## src/rtl/led_trail_fader.sv

```systemverilog
// -----------------------------------------------------------------------------
// led_trail_fader
//
// Turns the chaser's 8-bit light pattern into 8 PWM-driven LEDs with a fading
// tail. A lit input bit pins its channel at full brightness. Once the bit
// drops, the channel loses DECAY_STEP levels on every decay tick until it
// reaches 0. A single free-running PWM counter renders brightness for all
// channels, so every LED shares one frame.
//
// Parameters
//   LEVEL_W    : brightness resolution in bits, MAX = 2^LEVEL_W - 1
//   DECAY_DIV  : clocks per decay tick (>= 2)
//   DECAY_STEP : levels removed per decay tick (1..MAX)
//
// Ports
//   clk         : single clock, rising edge
//   rst_n       : asynchronous active-low reset
//   enable      : run / pause (pause freezes counters and levels, blanks LEDs)
//   light_in    : pattern from the chaser, any number of bits may be set
//   led_out     : registered PWM drive, one bit per LED
//   frame_start : registered one-cycle pulse at the start of each PWM period
// -----------------------------------------------------------------------------
module led_trail_fader #(
  parameter int LEVEL_W    = 4,
  parameter int DECAY_DIV  = 64,
  parameter int DECAY_STEP = 3
) (
  input  logic       clk,
  input  logic       rst_n,
  input  logic       enable,
  input  logic [7:0] light_in,
  output logic [7:0] led_out,
  output logic       frame_start
);

  localparam int MAX_I = (1 << LEVEL_W) - 1;
  localparam int DIV_W = (DECAY_DIV > 2) ? $clog2(DECAY_DIV) : 1;

  localparam logic [LEVEL_W-1:0] LEVEL_MAX  = LEVEL_W'(MAX_I);
  // The PWM period is MAX clocks, so the counter's last value is MAX-1.
  // That way level MAX beats every counter value and gives 100 % duty.
  localparam logic [LEVEL_W-1:0] PWM_LAST   = LEVEL_W'(MAX_I - 1);
  localparam logic [LEVEL_W-1:0] STEP       = LEVEL_W'(DECAY_STEP);
  localparam logic [DIV_W-1:0]   DIV_LAST   = DIV_W'(DECAY_DIV - 1);

  // ---------------------------------------------------------------------------
  // State
  // ---------------------------------------------------------------------------
  logic [LEVEL_W-1:0] pwm_cnt_q, pwm_cnt_d;
  logic [DIV_W-1:0]   div_cnt_q, div_cnt_d;
  logic [LEVEL_W-1:0] level_q [8];
  logic [LEVEL_W-1:0] level_d [8];
  logic [7:0]         led_out_q, led_out_d;
  logic               frame_start_q, frame_start_d;

  logic               tick;

  // ---------------------------------------------------------------------------
  // Shared counters
  // ---------------------------------------------------------------------------
  always_comb begin
    pwm_cnt_d = pwm_cnt_q;
    div_cnt_d = div_cnt_q;
    if (enable) begin
      pwm_cnt_d = (pwm_cnt_q == PWM_LAST) ? '0 : pwm_cnt_q + 1'b1;
      div_cnt_d = (div_cnt_q == DIV_LAST) ? '0 : div_cnt_q + 1'b1;
    end
  end

  assign tick = enable && (div_cnt_q == DIV_LAST);

  // ---------------------------------------------------------------------------
  // Per-channel brightness. A set input wins over a tick in the same cycle.
  // The subtraction only happens after the guard compare, so the level can
  // never wrap below zero.
  // ---------------------------------------------------------------------------
  always_comb begin
    for (int i = 0; i < 8; i++) begin
      level_d[i] = level_q[i];
      if (enable) begin
        if (light_in[i]) begin
          level_d[i] = LEVEL_MAX;
        end else if (tick) begin
          level_d[i] = (level_q[i] > STEP) ? level_q[i] - STEP : '0;
        end
      end
    end
  end

  // ---------------------------------------------------------------------------
  // Output compare. led_out and frame_start both look at the same pwm_cnt
  // sample, so they stay aligned with one clock of latency.
  // ---------------------------------------------------------------------------
  always_comb begin
    led_out_d = '0;
    for (int i = 0; i < 8; i++) begin
      led_out_d[i] = enable && (level_q[i] > pwm_cnt_q);
    end
    frame_start_d = enable && (pwm_cnt_q == '0);
  end

  // ---------------------------------------------------------------------------
  // Registers
  // ---------------------------------------------------------------------------
  always_ff @(posedge clk or negedge rst_n) begin
    if (!rst_n) begin
      pwm_cnt_q     <= '0;
      div_cnt_q     <= '0;
      led_out_q     <= '0;
      frame_start_q <= 1'b0;
      for (int i = 0; i < 8; i++) begin
        level_q[i] <= '0;
      end
    end else begin
      pwm_cnt_q     <= pwm_cnt_d;
      div_cnt_q     <= div_cnt_d;
      led_out_q     <= led_out_d;
      frame_start_q <= frame_start_d;
      for (int i = 0; i < 8; i++) begin
        level_q[i] <= level_d[i];
      end
    end
  end

  assign led_out     = led_out_q;
  assign frame_start = frame_start_q;

endmodule

```

## config.mk

```make
export PLATFORM = asap7
export DESIGN_NAME = led_trail_fader
export DESIGN_NICKNAME = d
export VERILOG_FILES = /design/src/rtl/led_trail_fader.sv
export SDC_FILE = /design/constraint.sdc
export NUM_CORES = 1
export LEC_CHECK = 0
export BUFFER_PORTS_ARGS = -buffer_cell BUFx2_ASAP7_75t_R
export CORE_ASPECT_RATIO = 1.25
export CORE_MARGIN = 1
export CORE_UTILIZATION = 55
export CORNER = TC
export DETAILED_ROUTE_END_ITERATION = 7
export PLACE_DENSITY = 0.85
export SLEW_MARGIN = 5
export SYNTH_ARGS = -nofsm -noshare
export SYNTH_HDL_FRONTEND = slang
export SYNTH_SLANG_ARGS = --single-unit
```

## constraint.sdc

```tcl
# times in ps, capacitances in fF
create_clock -name clk -period 230 [get_ports clk]
set_input_delay 0 -clock clk [delete_from_list [all_inputs] [get_ports clk]]
set_output_delay 0 -clock clk [all_outputs]
set_load 0.5 [all_outputs]
```

==> flow_metrics.env, run 1 <==
export IMPL_rsz0062_at_grt="yes"
export IMPL_critPathTopFamily="simple AND/OR/NAND/NOR gates"
export IMPL_worst_slew_pin_slew_ps=92.3
export IMPL_synthFlopType="DFFASRHQNx1"
export IMPL_fill_cells=408
export IMPL_ys_seq_area_share_pct=43.3
export IMPL_p_sw_mw=0.323
export IMPL_post_route_period_util_pct=109
export IMPL_synth_warnings=1
export IMPL_setup_worst_path_end_class="flop"
export IMPL_final_common_cell="BUFx2"
export IMPL_synthSimpleGateAreaFrac_pct=18.2
export IMPL_p_total_mw=0.907
export IMPL_synth_xor_area_share_pct=3.59
export IMPL_hp_class="in -> async"
export IMPL_root_buffer="BUFx2"
export IMPL_initial_utilization_pct=56.0
export IMPL_clkTransAtPathRegs_ps=51
export IMPL_yosys_area_share_adder_pct=0
export IMPL_synth_top_area_share_pct=43.3
export IMPL_avgRoutedWirePerCell_um=1.74
export IMPL_critical_path_class="reg -> reg"
export IMPL_fp_dieH_um=12.1
export IMPL_path_cells="OR4x2, OR3x2, BUFx3, AO21x1, AO221x1"
export IMPL_placed_area_um2=52.0
export IMPL_antenna_left=0
export IMPL_final_setup_tns_ps=-350
export IMPL_firstDrtPassIters=4
export IMPL_final_cell_mix="BUFx2 (52), DFFASRHQNx1 (51), TIEHIx1 (51), INVx1 (46), OA21x2 (35)"
export IMPL_numCtsBuffers=5
export IMPL_synth_comb_area_leader="compound AO/OA/AOI/OAI gates"
export IMPL_violations="setup timing"
export IMPL_async_flop_share_pct=100
export IMPL_startpoint_type="flop"
export IMPL_final_layout_size_suffix_gt1_share_pct=41.0
export IMPL_final_nets=452
export IMPL_power_leakage_nw=44.1
export IMPL_critPathLaunch="div_cnt_q[4]"
export IMPL_synth_area_leaders="DFFASRHQNx1 (43%), OA21x2 (8.0%), OA211x2 (5.2%), AO221x1 (4.9%), INVx1 (4.5%)"
export IMPL_grt_usage_pct=9.26
export IMPL_avgSynthCellArea_um2=0.139
export IMPL_io_buffers=19
export IMPL_postLayoutSetupSlackWorst_ps=-21.7
export IMPL_critPathMaxStageDelay_ps=70
export IMPL_finClkSkew_ps=7.48
export IMPL_clkPwrFrac_pct=14.7
export IMPL_combPwrFrac_pct=47.3
export IMPL_dieWidth_um=10.1
export IMPL_syn_area_um2=44.7
export IMPL_ios=20
export IMPL_cts_tree="built"
export IMPL_hold_violations=0
export IMPL_critPathArrivalTime_ps=313
export IMPL_internal_power_mw=0.584
export IMPL_cpMaxStageDelayCell="DFFASRHQNx1"
export IMPL_swShare_pct=35.6
export IMPL_yosysTopAreaCell="DFFASRHQNx1"
export IMPL_status="complete, but fails checks"
export IMPL_r2r_start="div_cnt_q[4]"
export IMPL_synthDistinctLibCells=30
export IMPL_fin_util_pct=69.4
export IMPL_cts_path_max_buffers=2
export IMPL_ir_drop_v=0.00507
export IMPL_dr_total_vias=3598
export IMPL_core_area_um2=79.8
export IMPL_synth_cells=321
export IMPL_drt_iter0_markers=77
export IMPL_fin_area_um2=55.4
export IMPL_grt_max_degree=53
export IMPL_slew_headroom_pct=71.2
export IMPL_grt_pass1_wl_um=1480
export IMPL_slew_viol_final=0
export IMPL_drt_wl_total_um=900
export IMPL_path_buf_inv=1
export IMPL_hpwlAfterDp_um=604
export IMPL_cts_num_sinks=51
export IMPL_required_ps=291
export IMPL_p_per_area_mw_per_mm2=16300
export IMPL_setup_viol=25
export IMPL_placementRows=37
export IMPL_synth_compound_gate_area_share_pct=27.3
export IMPL_fin_crit_ps=252
export IMPL_remaining_drc_errors=0
export IMPL_via_per_inst=6.97
export IMPL_htree_levels=2
export IMPL_cp_max_fo=5
export IMPL_maxCapViolCount=0
export IMPL_clk_latency_ps=61
export IMPL_die_area_um2=122
export IMPL_diodes=0
export IMPL_max_freq_mhz=3970
export IMPL_grt_overflow=0
export IMPL_gp_congestion=0.558
export IMPL_seq_power_share_pct=38.0
export IMPL_ys_ff_latch=51
export IMPL_syn2layout_area_growth_pct=24.1
export IMPL_grt_pass1_vias=3257
synthesized netlist by cell type (2+ instances only):
master       number
AND2x2           15
AND3x1           13
AND4x1           10
AO21x1           20
AO221x1          15
AO22x1            4
AOI21x1           7
BUFx2            13
BUFx3             3
DFFASRHQNx1      51
INVx1            46
NAND2x1          15
NOR2x1            6
OA211x2          20
OA21x2           35
OA222x2           3
OR2x2             4
OR3x1            18
OR3x2             2
OR4x1             3
XOR2x2            9
final cells by class:
class | count | area [um2] | share of cell area [%]
Inverter | 46 | 2.01 | 3.63
Multi-Input combinational cell | 206 | 22.1 | 39.8
Tap cell | 74 | 2.16 | 3.89
Timing Repair Buffer | 80 | 6.93 | 12.5
Tie cell | 51 | 2.23 | 4.02
Sequential cell | 51 | 19.3 | 34.9
Clock inverter | 2 | 0.190 | 0.342
Clock buffer | 6 | 0.539 | 0.973
path summary, 6_finish.rpt:
| kind | endpoint | slack [ps] | cells after the start |
|---|---|---|---|
| hold reg to reg | div_cnt_q[5] | 69 | 2 |
| max in group asynchronous | led_out[0] | 191 | 6 |
| setup reg to reg | level_q[26] | -22 | 5 |
| min in group clk | level_q[11] | 8 | 5 |
| setup / recovery | level_q[26] | -22 | 5 |
| hold / removal | level_q[16] | 5 | 5 |
state kept, by name (all words and copies together) (netlist names):
name	cells
frame_start	1
div_cnt_q	6
level_q	32
pwm_cnt_q	4
led_out	8
stage by stage:
stage / worst slack [ps] / instances / hold slack (ps)
after global routing: -27.3 / 516 / 6.21
after floorplan: -21.6 / 371 / -21.2
after detailed placement: -16.4 / 476 / 18.4
after CTS: -21.7 / 514 / 4.00
final: -21.7 / 516 / 5.06
after global placement: -13.7 / 476 / 18.0
worst register-to-register path, delay by kind of cell, from the launching register on:
kind | cells | stage delay, ps
and+or+nand+nor | 2 | 103
DFF | 1 | 70
buffers and inverters | 1 | 27
AOI/OAI and AO/OA | 2 | 53
routing by layer:
| metal | share of wire, % | global-route usage (%) | routed length (um) |
|---|---|---|---|
| M5 | 3.8 | 3.04 | 34 |
| M4 | 10 | 1.87 | 94 |
| M7 | 0 | 0 | 0 |
| M2 | 31 | 19.8 | 275 |
| M6 | 0 | 0 | 0 |
| M3 | 55 | 20.3 | 496 |
timing repair:
action,CTS,global route
gates cloned,0,0
resized for setup,1,6
setup endpoints to repair,25,32
hold endpoints to repair,88,0
hold buffers,28,0
setup buffers,2,2
pin swaps,7,3
kinds of logic after synthesis:
kind of cell | count (synthesis)
compound gates | 107
xor+xnor | 10
buf+inv | 63
flops | 51
other cells | 1
simple gates | 89
power groups by stage:
stage | registers, mW | clock network [mW] | logic (mW)
global placement | 0.353 | 0 | 0.404
global route | 0.348 | 0.140 | 0.447
CTS | 0.344 | 0.133 | 0.421
detailed placement | 0.354 | 0 | 0.410
finish | 0.345 | 0.133 | 0.429
floorplan | 0.361 | 0 | 0.307
Power figures use the tool's default switching activity.
==> inputs of run 2 (changes only) <==
Settings changed: ABC_AREA set to 1, CORE_UTILIZATION 55 to 56, CTS_CLUSTER_DIAMETER set to 8, PLACE_DENSITY 0.85 to 0.86.
==> run 2 against run 1 <==
  * The flow now finishes without violations
  * Clock power rose by 19%
  * Wire length rose by 9.1%
  * Flip-flop and latch count did not move
  * Critical path type unchanged
==> flow_metrics.env, run 2 <==
export IMPL_synth_most_common_cell="NAND2x1"
export IMPL_post_route_period_util_pct=96.0
export IMPL_final_nets=538
export IMPL_path_cells="NOR2x2, NAND2x2, BUFx6f, OAI21x1, NOR2x1, NOR2x1"
export IMPL_synth_common_cells="NAND2x1 (93), INVx1 (58), DFFASRHQNx1 (51)"
export IMPL_cp_common_cell="NOR2x1"
export IMPL_p_per_area_mw_per_mm2=24000
export IMPL_cts_tree="built"
export IMPL_grt_overflow=0
export IMPL_synth_warnings=1
export IMPL_io_buffers=19
export IMPL_synthDistinctLibCells=31
export IMPL_grt_pass1_vias=3664
export IMPL_maxCapViolCount=0
export IMPL_required_ps=273
export IMPL_grt_usage_pct=9.23
export IMPL_m3_length_um=568
export IMPL_dr_total_vias=3682
export IMPL_fin_area_um2=63.6
export IMPL_grt_max_degree=28
export IMPL_max_freq_mhz=4530
export IMPL_fin_crit_ps=221
export IMPL_antenna_left=0
export IMPL_synth_top_area_share_pct=35.8
export IMPL_fp_dieH_um=13.0
export IMPL_grt_pass1_wl_um=1650
export IMPL_gp_congestion=0.554
export IMPL_wl_m2_um=318
export IMPL_critPathMaxStageDelay_ps=75
export IMPL_largest_register="level_q"
export IMPL_path_buf_inv=1
export IMPL_core_area_um2=94.5
export IMPL_fin_util_pct=67.3
export IMPL_dr_wl_m4_um=72
export IMPL_async_flop_share_pct=100
export IMPL_hold_violations=0
export IMPL_cts_num_sinks=51
export IMPL_syn2layout_area_growth_pct=17.9
export IMPL_final_cells=608
export IMPL_hp_class="in -> reg"
export IMPL_dp_cells=567
export IMPL_root_buffer="BUFx4"
export IMPL_avgRoutedWirePerCell_um=1.62
export IMPL_placed_area_um2=60.1
export IMPL_critical_path_class="reg -> reg"
export IMPL_cp_max_fo=7
export IMPL_synth_area_leaders="DFFASRHQNx1 (36%), NAND2x1 (15%), OAI21x1 (8.2%), AOI21x1 (7.6%), NOR2x1 (5.8%)"
export IMPL_fill_cells=462
export IMPL_placementRows=40
export IMPL_setup_worst_path_end_class="flop"
export IMPL_firstDrtPassIters=3
export IMPL_yosysTopAreaCell="DFFASRHQNx1"
export IMPL_final_cell_mix="NAND2x1 (92), INVx1 (58), DFFASRHQNx1 (51), TIEHIx1 (51), BUFx2 (49)"
export IMPL_setup_viol=0
export IMPL_drt_iter0_markers=57
export IMPL_cts_path_max_buffers=2
export IMPL_clk_latency_ps=60
export IMPL_ys_ff_latch=51
export IMPL_avgSynthCellArea_um2=0.131
export IMPL_slew_headroom_pct=64.4
export IMPL_drt_wl_total_um=982
export IMPL_ios=20
export IMPL_remaining_drc_errors=0
export IMPL_final_common_cell="NAND2x1"
export IMPL_slew_viol_final=0
export IMPL_startpoint_type="flop"
export IMPL_numCtsBuffers=5
export IMPL_ys_seq_area_share_pct=35.8
export IMPL_clkTransAtPathRegs_ps=28
export IMPL_via_per_inst=6.06
export IMPL_ir_drop_v=0.00755
export IMPL_rsz0062_at_grt="no"
export IMPL_hpwlAfterDp_um=722
export IMPL_power_leakage_nw=41.7
export IMPL_synthFlopType="DFFASRHQNx1"
export IMPL_htree_levels=2
export IMPL_dieWidth_um=10.8
export IMPL_final_layout_size_suffix_gt1_share_pct=24.8
export IMPL_critPathArrivalTime_ps=264
export IMPL_syn_area_um2=53.9
export IMPL_critPathTopFamily="simple AND/OR/NAND/NOR gates"
export IMPL_status="finished clean"
export IMPL_die_area_um2=140
export IMPL_worst_slew_pin_slew_ps=114
export IMPL_finClkSkew_ps=3.98
export IMPL_synth_cells=412
export IMPL_largest_reg_flops=32
export IMPL_diodes=0
export IMPL_cpMaxStageDelayCell="DFFASRHQNx1"
export IMPL_initial_utilization_pct=57.1
[run 2: changes by cell type after synthesis, moves of 11 or more]
cell,delta
AOI21x1,+28
AND3x1,-11
OA211x2,-20
INVx1,+12
AO221x1,-15
OAI21x1,+37
NOR2x1,+30
NAND2x1,+78
OA21x2,-31
OR3x1,-18
[run 2: stage by stage]
step	power [mW]	TNS, ps	setup slack (ps)	hold slack (ps)
finish	1.53	0	9.29	0.815
floorplan	1.23	0	19.9	-21.2
detailed placement	1.34	-7.16	-2.39	23.5
CTS	1.51	0	4.14	0.409
global route	1.58	0	1.64	1.74
global placement	1.33	0	1.98	22.8
[run 2: final timing paths]
kind                              start  cells past startpoint           to  slack [ps]
hold / removal              light_in[0]                      5  level_q[29]         0.8
max in group asynchronous         rst_n                      5   level_q[2]         186
hold reg to reg              level_q[3]                      1   level_q[3]          68
setup reg to reg           div_cnt_q[3]                      6  level_q[16]           9
min in group asynchronous         rst_n                      6   level_q[9]          14
setup / recovery           div_cnt_q[3]                      6  level_q[16]           9
[run 2: routing by layer]
metal	up-vias	global-route usage (%)	share of wire, %
M1	1472	-	-
M5	0	2.25	2.3
M2	2013	18.7	32
M4	25	1.69	7.3
M6	0	0	0
M3	172	21.8	58
M7	-	0	0
[run 2: power breakdown]
| part | switching [mW] | total (mW) | internal [mW] |
|---|---|---|---|
| combinational | 0.504 | 0.872 | 0.368 |
| sequential | 0.110 | 0.497 | 0.387 |
| clock | 0.0874 | 0.158 | 0.0708 |
| total | 0.701 | 1.53 | 0.826 |
[run 2: cell type report]
class	count	area (um2)	area share, %
tie cells	51	2.23	3.51
clock buffers	7	0.860	1.35
well taps	80	2.33	3.67
flip-flops and latches	51	19.3	30.4
inverters	64	2.92	4.59
clock inverters	1	0.0875	0.138
multi-input cells	280	29.9	47.0
repair buffers	74	5.93	9.33
[run 2: what timing repair did]
item / CTS / global route
hold buffers: 30 / 0
setup buffers: 0 / 3
hold endpoints to repair: 59 / 0
endpoints found under the setup margin: 3 / 6
resized for setup: 1 / 0
pin swaps: 0 / 1
[run 2: worst register-to-register path: cells and delay by family, from the launching register on]
family | cells | stage delay [ps]
buffers and inverters | 1 | 31
AO/OA/AOI/OAI | 1 | 20
AND/OR/NAND/NOR | 4 | 80
flip-flops | 1 | 75
[run 2: cells by family after synthesis]
group,after synthesis,share of synthesized area [%]
compound gates,107,23.1
xor+xnor,13,3.87
buf+inv,80,8.79
flops,51,35.8
other cells,1,0.0811
simple gates,160,28.3
==> inputs of run 3 (changes only) <==
Settings changed: CAP_MARGIN set to 0, CELL_PAD_IN_SITES_DETAIL_PLACEMENT set to 2, CELL_PAD_IN_SITES_GLOBAL_PLACEMENT set to 2, CORE_UTILIZATION 56 to 38, GPL_ROUTABILITY_DRIVEN set to 0.
==> run 3 against run 2 <==
  * The run now ends with hold timing unresolved
  * Critical path depth stayed put
  * Worst setup slack lost 6.6 ps
  * Global-route usage is 1.5 points lower
  * Sequential power is essentially flat
  * Die area up 39%
  * Final cell count is 3.5% higher
  * Fmax decreased by 2.9%
  * Via count is 2.1% higher
  * Total power grew 2.3%
  * Design area is 1.5% higher
  * Highest routed layer unchanged
==> flow_metrics.env, run 3 (synthesized netlist as in run 2, its figures left out) <==
export IMPL_status="complete, but fails checks"
export IMPL_violations="hold timing"
export IMPL_avgRoutedWirePerCell_um=1.90
export IMPL_cts_path_max_buffers=2
export IMPL_slew_headroom_pct=66.4
export IMPL_power_leakage_nw=43.0
export IMPL_drt_iter0_markers=52
export IMPL_rsz0062_at_grt="yes"
export IMPL_io_buffers=19
export IMPL_critical_path_class="reg -> reg"
export IMPL_syn2layout_area_growth_pct=19.6
export IMPL_largest_reg_flops=32
export IMPL_cpMaxStageDelayCell="DFFASRHQNx1"
export IMPL_hp_class="in -> async"
export IMPL_required_ps=277
export IMPL_remaining_drc_errors=0
export IMPL_final_setup_tns_ps=0
export IMPL_grt_overflow=0
export IMPL_final_nets=542
export IMPL_combPwrFrac_pct=58.0
export IMPL_pre_cts_ws_ps=2.87
export IMPL_maxCapViolCount=0
export IMPL_p_per_area_mw_per_mm2=24200
export IMPL_dieWidth_um=12.7
export IMPL_cts_tree="built"
export IMPL_fin_crit_ps=227
export IMPL_p_sw_mw=0.716
export IMPL_post_route_period_util_pct=98.8
export IMPL_final_common_cell="NAND2x1"
export IMPL_critPathMaxStageDelay_ps=76
export IMPL_grt_max_degree=33
export IMPL_internal_power_mw=0.846
export IMPL_fp_dieH_um=15.3
export IMPL_finClkSkew_ps=5.07
export IMPL_firstDrtPassIters=4
export IMPL_antenna_left=0
export IMPL_swShare_pct=45.9
export IMPL_clk_latency_ps=61
export IMPL_root_buffer="BUFx4"
export IMPL_dr_total_vias=3760
export IMPL_critPathArrivalTime_ps=274
export IMPL_ios=20
export IMPL_diodes=0
export IMPL_startpoint_type="flop"
export IMPL_ir_drop_v=0.00613
export IMPL_htree_levels=2
export IMPL_fin_util_pct=46.1
export IMPL_numCtsBuffers=5
export IMPL_placementRows=49
export IMPL_clkTransAtPathRegs_ps=30
export IMPL_initial_utilization_pct=38.5
export IMPL_grt_pass1_vias=3997
export IMPL_cp_max_fo=9
export IMPL_worst_slew_pin_slew_ps=107
export IMPL_grt_usage_pct=7.77
export IMPL_drt_wl_total_um=1200
export IMPL_seq_power_share_pct=32.0
export IMPL_postLayoutSetupSlackWorst_ps=2.68
export IMPL_core_area_um2=140
export IMPL_clkPwrFrac_pct=10.0
export IMPL_dr_wl_m4_um=45
export IMPL_grt_pass1_wl_um=1940
export IMPL_hold_slack_ps=-2.25
export IMPL_path_cells="NOR2x2, AND2x4, BUFx3, AOI21x1, OAI21x1, BUFx2"
export IMPL_hold_violations=7
export IMPL_cts_num_sinks=51
export IMPL_setup_worst_path_end_class="flop"
export IMPL_final_cell_mix="NAND2x1 (93), INVx1 (58), DFFASRHQNx1 (51), TIEHIx1 (51), BUFx2 (46)"
export IMPL_slew_viol_final=0
export IMPL_via_per_inst=5.98
export IMPL_setup_viol=0
export IMPL_die_area_um2=194
export IMPL_largest_register="level_q"
export IMPL_wl_m2_um=415
export IMPL_max_freq_mhz=4400
export IMPL_m3_length_um=716
export IMPL_hpwlAfterDp_um=895
export IMPL_final_layout_size_suffix_gt1_share_pct=25.0
[run 3: cell types whose count changed in the layout (fill, tap and decap cells not counted), sizes merged]
cell,before,now
INV,65,64
BUF,81,85
[run 3: metrics by stage]
| step | std cells | power, mW | instance area (um2) |
|---|---|---|---|
| 3_3_place_gp | 585 | 1.34 | 60.7 |
| 5_1_grt | 629 | 1.62 | 64.5 |
| 2_1_floorplan | 462 | 1.23 | 56.1 |
| 4_1_cts | 620 | 1.54 | 63.6 |
| 6_report | 629 | 1.56 | 64.5 |
| 3_5_place_dp | 585 | 1.36 | 60.7 |
[run 3: path summary, 6_finish.rpt]
kind                               from     endpoint  slack (ps)  cells after the start
max in group asynchronous         rst_n   level_q[4]         189                      5
max                        div_cnt_q[3]  level_q[29]           3                      6
min                               rst_n  level_q[16]          -2                      5
max reg2reg                div_cnt_q[3]  level_q[29]           3                      6
min in group clk            light_in[7]   level_q[3]        -0.5                      5
min reg2reg                 level_q[27]  level_q[27]          70                      1
[run 3: what timing repair did]
action,CTS,global route
setup buffers,1,9
gates resized for setup,0,1
pin swaps,0,4
endpoints found under the hold margin,56,0
endpoints found under the setup margin,1,17
hold buffers,27,0
[run 3: power groups by stage]
stage	clock [mW]	combinational (mW)	sequential, mW
floorplan	0	0.726	0.500
finish	0.157	0.906	0.499
global placement	0	0.837	0.505
CTS	0.159	0.879	0.500
global route	0.164	0.953	0.507
detailed placement	0	0.856	0.509
[run 3: worst max-delay path, delay by kind of cell, from the launching register on]
| kind | cells | cell delay [ps] |
|---|---|---|
| flip-flops | 1 | 76 |
| AO/OA/AOI/OAI | 2 | 31 |
| buffers and inverters | 2 | 45 |
| AND/OR/NAND/NOR | 2 | 60 |
[run 3: final cells by class]
class / count / area (um2)
Tap cell: 98 / 2.86
Clock buffer: 7 / 0.889
Inverter: 64 / 2.92
Sequential cell: 51 / 19.3
Multi-Input combinational cell: 280 / 29.8
Timing Repair Buffer: 78 / 6.47
Fill cell: 938 / 75.5
Tie cell: 51 / 2.23
[run 3: routing by layer]
layer	GRT usage [%]	vias up	part of all wire [%]
M2	15.1	2145	35
M1	-	1479	-
M3	19.2	116	60
M4	1.10	20	3.8
M6	0	0	0
M7	0	-	0
M5	1.71	0	1.8
